### config.mk
export PLATFORM = asap7
export DESIGN_NAME = cipher_round_engine
export DESIGN_NICKNAME = d
export VERILOG_FILES = /design/src/rtl/cipher_round_engine.sv
export SDC_FILE = /design/constraint.sdc
export NUM_CORES = 1
export LEC_CHECK = 0
export BUFFER_PORTS_ARGS = -buffer_cell BUFx4_ASAP7_75t_R
export CELL_PAD_IN_SITES_DETAIL_PLACEMENT = 1
export CELL_PAD_IN_SITES_GLOBAL_PLACEMENT = 2
export CORE_MARGIN = 2
export CORE_UTILIZATION = 40
export CORNER = WC
export CTS_BUF_LIST = BUFx8_ASAP7_75t_R BUFx16f_ASAP7_75t_R
export CTS_CLUSTER_DIAMETER = 50
export DETAILED_ROUTE_END_ITERATION = 7
export PLACE_DENSITY = 0.84
export SETUP_SLACK_MARGIN = 50.0
export SLEW_MARGIN = 20
export SYNTH_ARGS = -nofsm -noshare
export SYNTH_HDL_FRONTEND = slang
export SYNTH_SLANG_ARGS = --single-unit
### constraint.sdc
# times in ps, capacitances in fF
create_clock -name clk -period 560 [get_ports clk]
set_clock_uncertainty 15 [all_clocks]
set_input_delay 84 -clock clk [delete_from_list [all_inputs] [get_ports clk]]
set_output_delay 84 -clock clk [all_outputs]
set_load 10 [all_outputs]
### src/rtl/cipher_round_engine.sv
// Iterative byte-wise round engine: one round per cycle, valid/ready on both sides.
// Encrypt and decrypt share the datapath; the round counter runs up or down by mode.
module cipher_round_engine #(
    parameter int DATA_W = 32,
    parameter int ROUNDS = 4,
    parameter int ROT    = 3
) (
    input  logic              clk,
    input  logic              rst_n,
    input  logic              in_valid,
    output logic              in_ready,
    input  logic [DATA_W-1:0] in_data,
    input  logic              in_mode,
    input  logic [DATA_W-1:0] key,
    output logic              out_valid,
    input  logic              out_ready,
    output logic [DATA_W-1:0] out_data,
    output logic              out_mode,
    output logic              busy
);

    localparam int unsigned NB       = DATA_W / 8;
    localparam logic [7:0]  LAST_ENC = 8'(ROUNDS - 1);
    localparam logic [7:0]  WHITEN   = 8'h5A;

    typedef enum logic [1:0] {
        IDLE,
        RUN,
        DONE
    } state_t;

    state_t            state;
    state_t            state_nxt;
    logic [DATA_W-1:0] work;
    logic [DATA_W-1:0] key_q;
    logic [DATA_W-1:0] round_out;
    logic              mode_q;
    logic [7:0]        ctr;
    logic              last_round;

    function automatic logic [7:0] rotl8(input logic [7:0] v);
        return 8'((v << ROT) | (v >> (8 - ROT)));
    endfunction

    function automatic logic [7:0] rotr8(input logic [7:0] v);
        return 8'((v >> ROT) | (v << (8 - ROT)));
    endfunction

    function automatic logic [7:0] round_byte(input logic [7:0] d, input logic [7:0] k,
                                              input logic [7:0] r, input logic dec);
        if (dec)
            return rotr8(d - WHITEN) ^ k ^ r;
        else
            return rotl8(d ^ k ^ r) + WHITEN;
    endfunction

    always_comb begin
        round_out = '0;
        for (int unsigned b = 0; b < NB; b++)
            round_out[8*b +: 8] = round_byte(work[8*b +: 8], key_q[8*b +: 8], ctr, mode_q);
    end

    // Decrypt walks the counter down, so its final round is the one at zero.
    assign last_round = mode_q ? (ctr == 8'd0) : (ctr == LAST_ENC);

    always_comb begin
        state_nxt = state;
        in_ready  = 1'b0;
        out_valid = 1'b0;
        busy      = 1'b0;
        case (state)
            IDLE: begin
                in_ready = rst_n;
                if (in_valid && rst_n)
                    state_nxt = RUN;
            end
            RUN: begin
                busy = 1'b1;
                if (last_round)
                    state_nxt = DONE;
            end
            DONE: begin
                busy      = 1'b1;
                out_valid = 1'b1;
                if (out_ready)
                    state_nxt = IDLE;
            end
            default: state_nxt = IDLE;
        endcase
    end

    always_ff @(posedge clk or negedge rst_n) begin
        if (!rst_n)
            state <= IDLE;
        else
            state <= state_nxt;
    end

    always_ff @(posedge clk or negedge rst_n) begin
        if (!rst_n) begin
            work     <= '0;
            key_q    <= '0;
            mode_q   <= 1'b0;
            ctr      <= '0;
            out_data <= '0;
            out_mode <= 1'b0;
        end else begin
            case (state)
                IDLE: begin
                    if (in_valid) begin
                        work   <= in_data;
                        key_q  <= key;
                        mode_q <= in_mode;
                        ctr    <= in_mode ? LAST_ENC : 8'd0;
                    end
                end
                RUN: begin
                    work <= round_out;
                    ctr  <= mode_q ? ctr - 8'd1 : ctr + 8'd1;
                    // Result lands in a separate register so it survives the next accept.
                    if (last_round) begin
                        out_data <= round_out;
                        out_mode <= mode_q;
                    end
                end
                default: ;
            endcase
        end
    end

endmodule

==> results.txt, run 1 <==
status - finished, final reports clean
final setup fails - 0
gpl congestion - 0.582
Post-Syn Area - 110 um^2
min-delay worst type - input port to register
largest cells by area after synthesis - DFFASRHQNx1, XNOR2x2, AO21x1
Synth Area per Inst - 0.146 um^2
Ports - 105
CTS root buf - BUFx8
Synth top area share - 0.372
global-route wire length before repair - 4.01 mm
CP max-delay cell - DFFASRHQNx1
Arrival @ worst endpoint - 564 ps
min Tclk post-route - 507 ps
max_slew headroom - 0.279
fmax - 1.97 GHz
Mapped Cells - 755
final-report max-slew violation count - 0
clk buf depth - 2
Top FF cell, synth - DFFASRHQNx1
TritonCTS buffer count - 9
clk sinks - 108
antenna-violating nets left - 0
ANT cells - 0
# DRC - 0
Layout area overhead - 18.9%
vias in the first global route - 6904
post-detailed-route wirelength per cell - 2.45 um
die height - 20.6 um
RSZ-0062 raised after global routing - true
crit path launch type - register
# fillers - 1748
routed vias - 7718
Routed Wire Length - 2.69 mm
Worst-Margin Slew - 231 ps
# rows - 60
crit path max fanout - 9
Die Width - 20.6 um
Synth async-reset ratio - 1.00
HPWL Detailed - 2.03 mm
share of layout cells above drive strength 1 - 0.416
nets - 1042
Seq/Total Area, Yosys - 0.372
synth unique cells - 38
Fin. Hold Viols - 0
largest net degree at the start of global routing - 73
die area - 424 um^2
Reg2Reg Depth - 7
top post-synthesis cells by count - DFFASRHQNx1, XNOR2x2, AO21x1
WS Path Type - register to register
CTS clk-pin slew, worst paths - 31 ps
total grt overflow - 0
crit share post-route - 0.905
CP Cell Sequence - BUFx6f -> XOR2x1 -> XOR2x2 -> OA211x2 -> AND4x1 -> OR4x1 -> AO222x2
Synth warnings - 1
#FFs+latches synth - 108
top-count cell post-synth - DFFASRHQNx1
Worst path max stage delay - 103 ps
Hold Path Depth - 2
Max-cap violations - 0
Worst EP required - 617 ps
TritonCTS clock tree - done
# port buffers - 104
post-synth top area cell - DFFASRHQNx1
Fin Setup TNS - 0 ps
CP Capture Type - register
DR iter-0 viols - 243
core box area - 268 um^2
GRT Util Overall - 0.0741
drt pass-1 iters - 4
Initial Util - 0.411
vias per inst - 7.04
htree depth - 3
Clk Latency, worst-skew pair - 82 ps
cell usage in the layout (no fill, tap or decap), types with 4 or more instances in the layout:
master and instances:
INVx2 4, INVx1 66, OAI22x1 4, OA211x2 23, OA21x2 28, AO222x2 11
OR4x1 5, AOI221x1 4, AND2x2 38, AOI21x1 15, AO21x1 75, OAI21x1 17
AO32x1 5, AND3x1 19, BUFx4 103, BUFx8 9, XOR2x2 19, BUFx2 35
XNOR2x1 14, XNOR2x2 101, NAND2x1 36, OR3x1 15, OR2x2 6, BUFx6f 7
BUFx3 11, TIEHIx1 108, AO221x1 5, NOR2x1 52, DFFASRHQNx1 108, AND4x1 9
worst max-delay path: cells and delay by family (launching register included):
kind            cells  cell delay, ps
simple gates        2              97
buf+inv             1              44
compound gates      2             136
xor+xnor            2             100
flops               1             103
final cells by class:
type,instances,area (um^2),share of cell area
Clock inverter,7,0.525,0.00401
Multi-Input combinational cell,520,61.3,0.469
Inverter,67,2.96,0.0226
Sequential cell,108,40.9,0.313
Clock buffer,9,1.57,0.0120
Timing Repair Buffer,158,15.3,0.117
Tap cell,120,3.50,0.0267
Tie cell,108,4.72,0.0361
timing repair:
action,4_1_cts,5_1_grt
hold buffers,1,0
endpoints found under the setup margin,30,13
endpoints found under the hold margin,24,0
pin swaps,5,16
setup buffers,4,20
resized for setup,8,7
through the flow:
step | hold slack (ps) | worst slack, ps | cell area, um^2 | std cells | util
2_1_floorplan | 40.8 | 52.5 | 115 | 862 | -
3_3_place_gp | 70.4 | 40.2 | 126 | 1056 | 0.473
3_5_place_dp | 71.2 | 27.3 | 126 | 1056 | 0.473
4_1_cts | 1.54 | 46.7 | 129 | 1077 | 0.482
5_1_grt | 1.03 | 43.1 | 131 | 1097 | 0.489
6_report | 3.91 | 53.0 | 131 | 1097 | 0.489
flip-flops by register name (all words and copies together), names as in the netlist:
name / flops
key_q: 32
out_data: 32
work: 32
ctr: 8
state: 2
mode_q: 1
out_mode: 1
worst paths after layout:
path / from / slack, ps / end
worst max-delay path: ctr[0]$_DFFE_PN0P_ / 53 / work[7]$_DFFE_PN0P_
worst max register to register: ctr[0]$_DFFE_PN0P_ / 53 / work[7]$_DFFE_PN0P_
worst min register to register: out_data[9]$_DFFE_PN0P_ / 70 / out_data[9]$_DFFE_PN0P_
max in group asynchronous: rst_n / 336 / work[28]$_DFFE_PN0P_
min in group asynchronous: rst_n / 11 / key_q[13]$_DFFE_PN0P_
worst min-delay path: out_ready / 4 / state[1]$_DFFE_PN0P_
per-layer routing:
layer  vias up  GRT usage  wire length, um
M1        2815          -                -
M2        4371      0.183             1120
M3         462      0.136             1200
M4          68     0.0223              272
M5           2     0.0230               94
M6           0          0                0
M7           -          0                0
kinds of logic (layout without fill, tap and decap cells):
group | Yosys count | count (layout) | share of synthesized area
AO/OA/AOI/OAI | 199 | 199 | 0.205
XOR/XNOR | 135 | 135 | 0.199
adder cells (fa/ha/maj) | 1 | 1 | 0.00185
buffers and inverters | 126 | 241 | 0.0706
flip-flops | 108 | 108 | 0.372
other | 1 | 108 | 0.000397
AND/OR/NAND/NOR | 185 | 185 | 0.151
Power of run 1 is not shown: default switching activity piles up to over one toggle a cycle in this logic, so the estimate is an artifact.
==> run 2: changes to the inputs <==
--- a/config.mk
+++ b/config.mk
@@ -9,14 +9,13 @@
 export CELL_PAD_IN_SITES_DETAIL_PLACEMENT = 1
 export CELL_PAD_IN_SITES_GLOBAL_PLACEMENT = 2
 export CORE_MARGIN = 2
-export CORE_UTILIZATION = 40
+export CORE_UTILIZATION = 36
 export CORNER = WC
 export CTS_BUF_LIST = BUFx8_ASAP7_75t_R BUFx16f_ASAP7_75t_R
 export CTS_CLUSTER_DIAMETER = 50
 export DETAILED_ROUTE_END_ITERATION = 7
-export PLACE_DENSITY = 0.84
+export PLACE_DENSITY = 0.8
 export SETUP_SLACK_MARGIN = 50.0
-export SLEW_MARGIN = 20
 export SYNTH_ARGS = -nofsm -noshare
 export SYNTH_HDL_FRONTEND = slang
 export SYNTH_SLANG_ARGS = --single-unit
==> constraint.sdc (replaced) <==
# times in ps, capacitances in fF
create_clock -name clk -period 440 [get_ports clk]
set_clock_uncertainty 15 [all_clocks]
set_input_delay 66 -clock clk [delete_from_list [all_inputs] [get_ports clk]]
set_output_delay 66 -clock clk [all_outputs]
set_load 10 [all_outputs]
==> run 2 against run 1 <==
Net effect: the flow now finishes with violations (setup timing); non-clock buffer count rose by 164; via count increased by 10%; final cell count rose by 16%; design area is 16% higher; clock-buffer cell count rose by 1; register-to-register slack got worse by 95 ps; wire length increased by 17%; die area up 8.9%; critical path type unchanged; critical endpoint is now work[23]$_DFFE_PN0P_.
==> results.txt, run 2 (same netlist as run 1, synthesis figures left out) <==
failing checks - setup timing
setup ws final - -41.7 ps
clk buf depth - 2
post-detailed-route wirelength per cell - 2.47 um
Die Width - 21.5 um
Worst-Margin Slew - 235 ps
nets - 1207
Fin. Hold Viols - 0
routed vias - 8488
final setup fails - 63
vias in the first global route - 7704
fmax - 2.08 GHz
Max-cap violations - 0
status - finished, violations left
final-report max-slew violation count - 0
Ports - 105
ANT cells - 0
antenna-violating nets left - 0
commonest non-fill, non-tap cell in the layout - BUFx2
Core Util, Final - 0.506
largest registers - key_q (32), out_data (32), work (32)
HPWL Detailed - 2.28 mm
gpl congestion - 0.578
WS Path Type - register to register
# rows - 64
vias per inst - 6.68
crit path max fanout - 4
CTS root buf - BUFx8
most frequent cells in the layout - BUFx2, DFFASRHQNx1, TIEHIx1, XNOR2x2, BUFx4
Layout area overhead - 38.1%
# DRC - 0
clk sinks - 108
largest net degree at the start of global routing - 68
global-route wire length before repair - 4.56 mm
DR iter-0 viols - 193
total grt overflow - 0
drt pass-1 iters - 5
die area - 462 um^2
Routed Wire Length - 3.14 mm
Initial Util - 0.366
min-delay worst type - input port to register
Multi-input gate area - 63.9 um^2
# port buffers - 104
TritonCTS clock tree - done
Arrival @ worst endpoint - 545 ps
min Tclk post-route - 482 ps
htree depth - 3
share of layout cells above drive strength 1 - 0.533
Worst EP required - 503 ps
CP Capture Type - register
Clk Latency, worst-skew pair - 83 ps
placed insts - 1184
sequential cell area - 40.9 um^2
TritonCTS buffer count - 9
# fillers - 1971
crit path launch type - register
max_slew headroom - 0.264
die height - 21.5 um
Non-Filler Instances - 1270
GRT Util Overall - 0.0801
RSZ-0062 raised after global routing - true
CTS clk-pin slew, worst paths - 34 ps
crit share post-route - 1.09
core box area - 300 um^2
-- run 2: changes by cell type in the layout (fill, tap and decap cells not counted), moves of 16 or more --
| cell | before | now |
|---|---|---|
| NOR2x1 | 52 | 25 |
| BUFx6f | 7 | 42 |
| BUFx2 | 35 | 110 |
| NOR2x2 | 0 | 27 |
| BUFx12f | 0 | 16 |
| BUFx3 | 11 | 46 |
-- run 2: area by class of cell --
class	instances	share of cell area
timing repair buffer	322	0.220
clock inverter	6	0.00249
sequential	108	0.269
clock buffer	10	0.0115
tie	108	0.0311
tap	128	0.0246
multi-input combinational	521	0.420
inverter	67	0.0204
-- run 2: final timing paths --
| kind | start | end | slack, ps | cells past startpoint |
|---|---|---|---|---|
| worst max-delay path | ctr[7]$_DFFE_PN0P_ | work[23]$_DFFE_PN0P_ | -42 | 7 |
| worst min-delay path | key[30] | key_q[30]$_DFFE_PN0P_ | 5 | 2 |
| worst max register to register | ctr[7]$_DFFE_PN0P_ | work[23]$_DFFE_PN0P_ | -42 | 7 |
| worst min register to register | out_data[9]$_DFFE_PN0P_ | out_data[9]$_DFFE_PN0P_ | 68 | 1 |
| max in group asynchronous | rst_n | out_data[14]$_DFFE_PN0P_ | 274 | 3 |
| min in group asynchronous | rst_n | work[29]$_DFFE_PN0P_ | 23 | 3 |
-- run 2: critical path, cell delays in order, from the launching register on --
cell and delay (ps):
DFFASRHQNx1 98, BUFx3 40, XOR2x2 52, XNOR2x2 58, OA211x2 61, AND4x1 33, OR4x1 57, AO222x2 63
-- run 2: per-stage QoR --
| stage | worst slack, ps | TNS, ps | hold slack (ps) | instance area, um^2 |
|---|---|---|---|---|
| 3_3_place_gp | -35.2 | -1013 | 53.6 | 137 |
| 2_1_floorplan | -47.4 | -984 | 22.8 | 116 |
| 6_report | -41.7 | -1341 | 5.11 | 152 |
| 4_1_cts | -38.5 | -1486 | 3.88 | 147 |
| 5_1_grt | -51.0 | -2086 | 0.0390 | 152 |
| 3_5_place_dp | -42.5 | -1241 | 53.7 | 137 |
-- run 2: per-layer routing --
metal,GRT usage,wire length (um)
M2,0.184,1210
M3,0.160,1540
M4,0.0265,294
M5,0.0192,98
M6,0,0
M7,0,0
-- run 2: timing repair --
| item | in CTS | in global routing |
|---|---|---|
| hold buffers | 3 | 3 |
| resized for setup | 120 | 71 |
| endpoints found under the setup margin | 94 | 111 |
| pin swaps | 53 | 53 |
| endpoints found under the hold margin | 8 | 3 |
| cloned | 11 | 2 |
| setup buffers | 31 | 20 |
Power of run 2 is left out for the same reason.
==> run 3: changes to the inputs <==
--- a/config.mk
+++ b/config.mk
@@ -8,7 +8,7 @@
 export BUFFER_PORTS_ARGS = -buffer_cell BUFx4_ASAP7_75t_R
 export CELL_PAD_IN_SITES_DETAIL_PLACEMENT = 1
 export CELL_PAD_IN_SITES_GLOBAL_PLACEMENT = 2
-export CORE_MARGIN = 2
+export CORE_MARGIN = 0.75
 export CORE_UTILIZATION = 36
 export CORNER = WC
 export CTS_BUF_LIST = BUFx8_ASAP7_75t_R BUFx16f_ASAP7_75t_R
==> run 3 against run 2 <==
Net effect: design area down 3.1%; via count down 2.5%; wire length down 12%; clock-buffer cell count down 1; the run still ends with setup timing unresolved; die area down 22%; critical path depth unchanged; highest routed layer unchanged; largest cell class unchanged; flip-flop and latch count unchanged; critical path type unchanged; sequential share of layout area up 0.85 points; worst hold slack worse by 0.084 ps; worst setup slack worse by 2.2 ps.
==> results.txt, run 3 (same netlist as run 1, synthesis figures left out) <==
# port buffers - 104
GR Util M2 - 0.238
placed insts - 1192
HP Start - key[24]
clk buf depth - 2
TritonCTS clock tree - done
Layout area overhead - 33.9%
core box area - 301 um^2
Die Width - 19.0 um
Clk Latency, worst-skew pair - 84 ps
total grt overflow - 0
die area - 360 um^2
crit share post-route - 1.10
most frequent cells in the layout - BUFx2, DFFASRHQNx1, TIEHIx1, BUFx4, XNOR2x2
GRT Util Overall - 0.0938
largest net degree at the start of global routing - 68
global-route wire length before repair - 4.21 mm
clk sinks - 108
min Tclk post-route - 484 ps
Ports - 105
CP Capture Type - register
min-delay worst type - input port to register
final-report max-slew violation count - 0
reg2reg setup slack - -44 ps
share of layout cells above drive strength 1 - 0.509
Initial Util - 0.365
antenna-violating nets left - 0
Fin. Hold Viols - 0
Hold Path Sink - key_q[24]$_DFFE_PN0P_
Non-Filler Instances - 1258
Core Util, Final - 0.489
Final Cell Area - 147 um^2
ANT cells - 0
RSZ-0062 raised after global routing - true
reg2reg end - work[7]$_DFFE_PN0P_
DR iter-0 viols - 165
Reg2Reg Depth - 7
CTS clk-pin slew, worst paths - 33 ps
grt peak-use layer - M2
max_slew headroom - 0.359
crit path max fanout - 4
setup ws final - -43.9 ps
htree depth - 3
# fillers - 1996
commonest non-fill, non-tap cell in the layout - BUFx2
final setup fails - 65
fmax - 2.07 GHz
M3 Usage GRT - 0.182
reg2reg start - ctr[4]$_DFFE_PN0P_
Hold Path Depth - 2
Worst-Margin Slew - 205 ps
CTS root buf - BUFx8
gpl congestion - 0.575
vias in the first global route - 7838
Max-cap violations - 0
Area after DPL - 138 um^2
vias per inst - 6.58
post-detailed-route wirelength per cell - 2.21 um
# DRC - 0
HPWL Detailed - 2.12 mm
TritonCTS buffer count - 9
drt pass-1 iters - 4
Arrival @ worst endpoint - 545 ps
crit path launch type - register
# rows - 64
Routed Wire Length - 2.78 mm
Fin Setup TNS - -1582 ps
routed vias - 8278
WS Path Type - register to register
failing checks - setup timing
status - finished, violations left
GR Util M4 - 0.0171
largest registers - key_q (32), out_data (32), work (32)
nets - 1195
Worst EP required - 502 ps
die height - 19.0 um
==> run 3: final cells by class <==
class	instances	area, um^2	share of cell area
clock buffer	9	1.57	0.0107
clock inverter	7	0.933	0.00633
inverter	67	3.08	0.0209
multi-input combinational	520	62.2	0.422
sequential	108	40.9	0.278
tap	128	3.73	0.0253
tie	108	4.72	0.0321
timing repair buffer	311	30.2	0.205
==> run 3: through the flow <==
step	hold slack, ps	worst slack (ps)
floorplan	22.8	-47.4
global placement	59.7	-41.0
detailed placement	60.0	-42.6
CTS	0.216	-40.8
global route	0.0668	-53.1
finish	5.02	-43.9
==> run 3: worst max-delay path by stage <==
stage                            start              endpoint  cells past startpoint  slack [ps]
floorplan           ctr[0]$_DFFE_PN0P_   work[6]$_DFFE_PN0P_                      9         -47
global placement    ctr[4]$_DFFE_PN0P_   work[7]$_DFFE_PN0P_                      7         -41
global route        ctr[0]$_DFFE_PN0P_  work[31]$_DFFE_PN0P_                      7         -53
detailed placement  ctr[1]$_DFFE_PN0P_  work[15]$_DFFE_PN0P_                      7         -43
finish              ctr[4]$_DFFE_PN0P_   work[7]$_DFFE_PN0P_                      7         -44
CTS                 ctr[0]$_DFFE_PN0P_  work[29]$_DFFE_PN0P_                      8         -41
==> run 3: layer usage <==
layer / wire length [um] / vias to the layer above
M7: 0 / -
M3: 1330 / 374
M1: - / 3121
M5: 63 / 0
M2: 1210 / 4718
M4: 176 / 65
M6: 0 / 0
==> run 3: what timing repair did <==
| item | 4_1_cts | 5_1_grt |
|---|---|---|
| hold buffers | 3 | 4 |
| endpoints found under the setup margin | 98 | 109 |
| setup buffers | 26 | 16 |
| pin swaps | 33 | 32 |
| gates cloned | 0 | 1 |
| resized for setup | 42 | 56 |
| endpoints found under the hold margin | 15 | 4 |
==> run 3: critical path, cell delays in order, from the launching register on <==
cell,delay (ps)
DFFASRHQNx1,112
BUFx3,43
XNOR2x2,51
XNOR2x2,65
AND3x1,28
OA21x2,35
OR4x1,63
AO222x2,63
Power of run 3 is left out for the same reason.
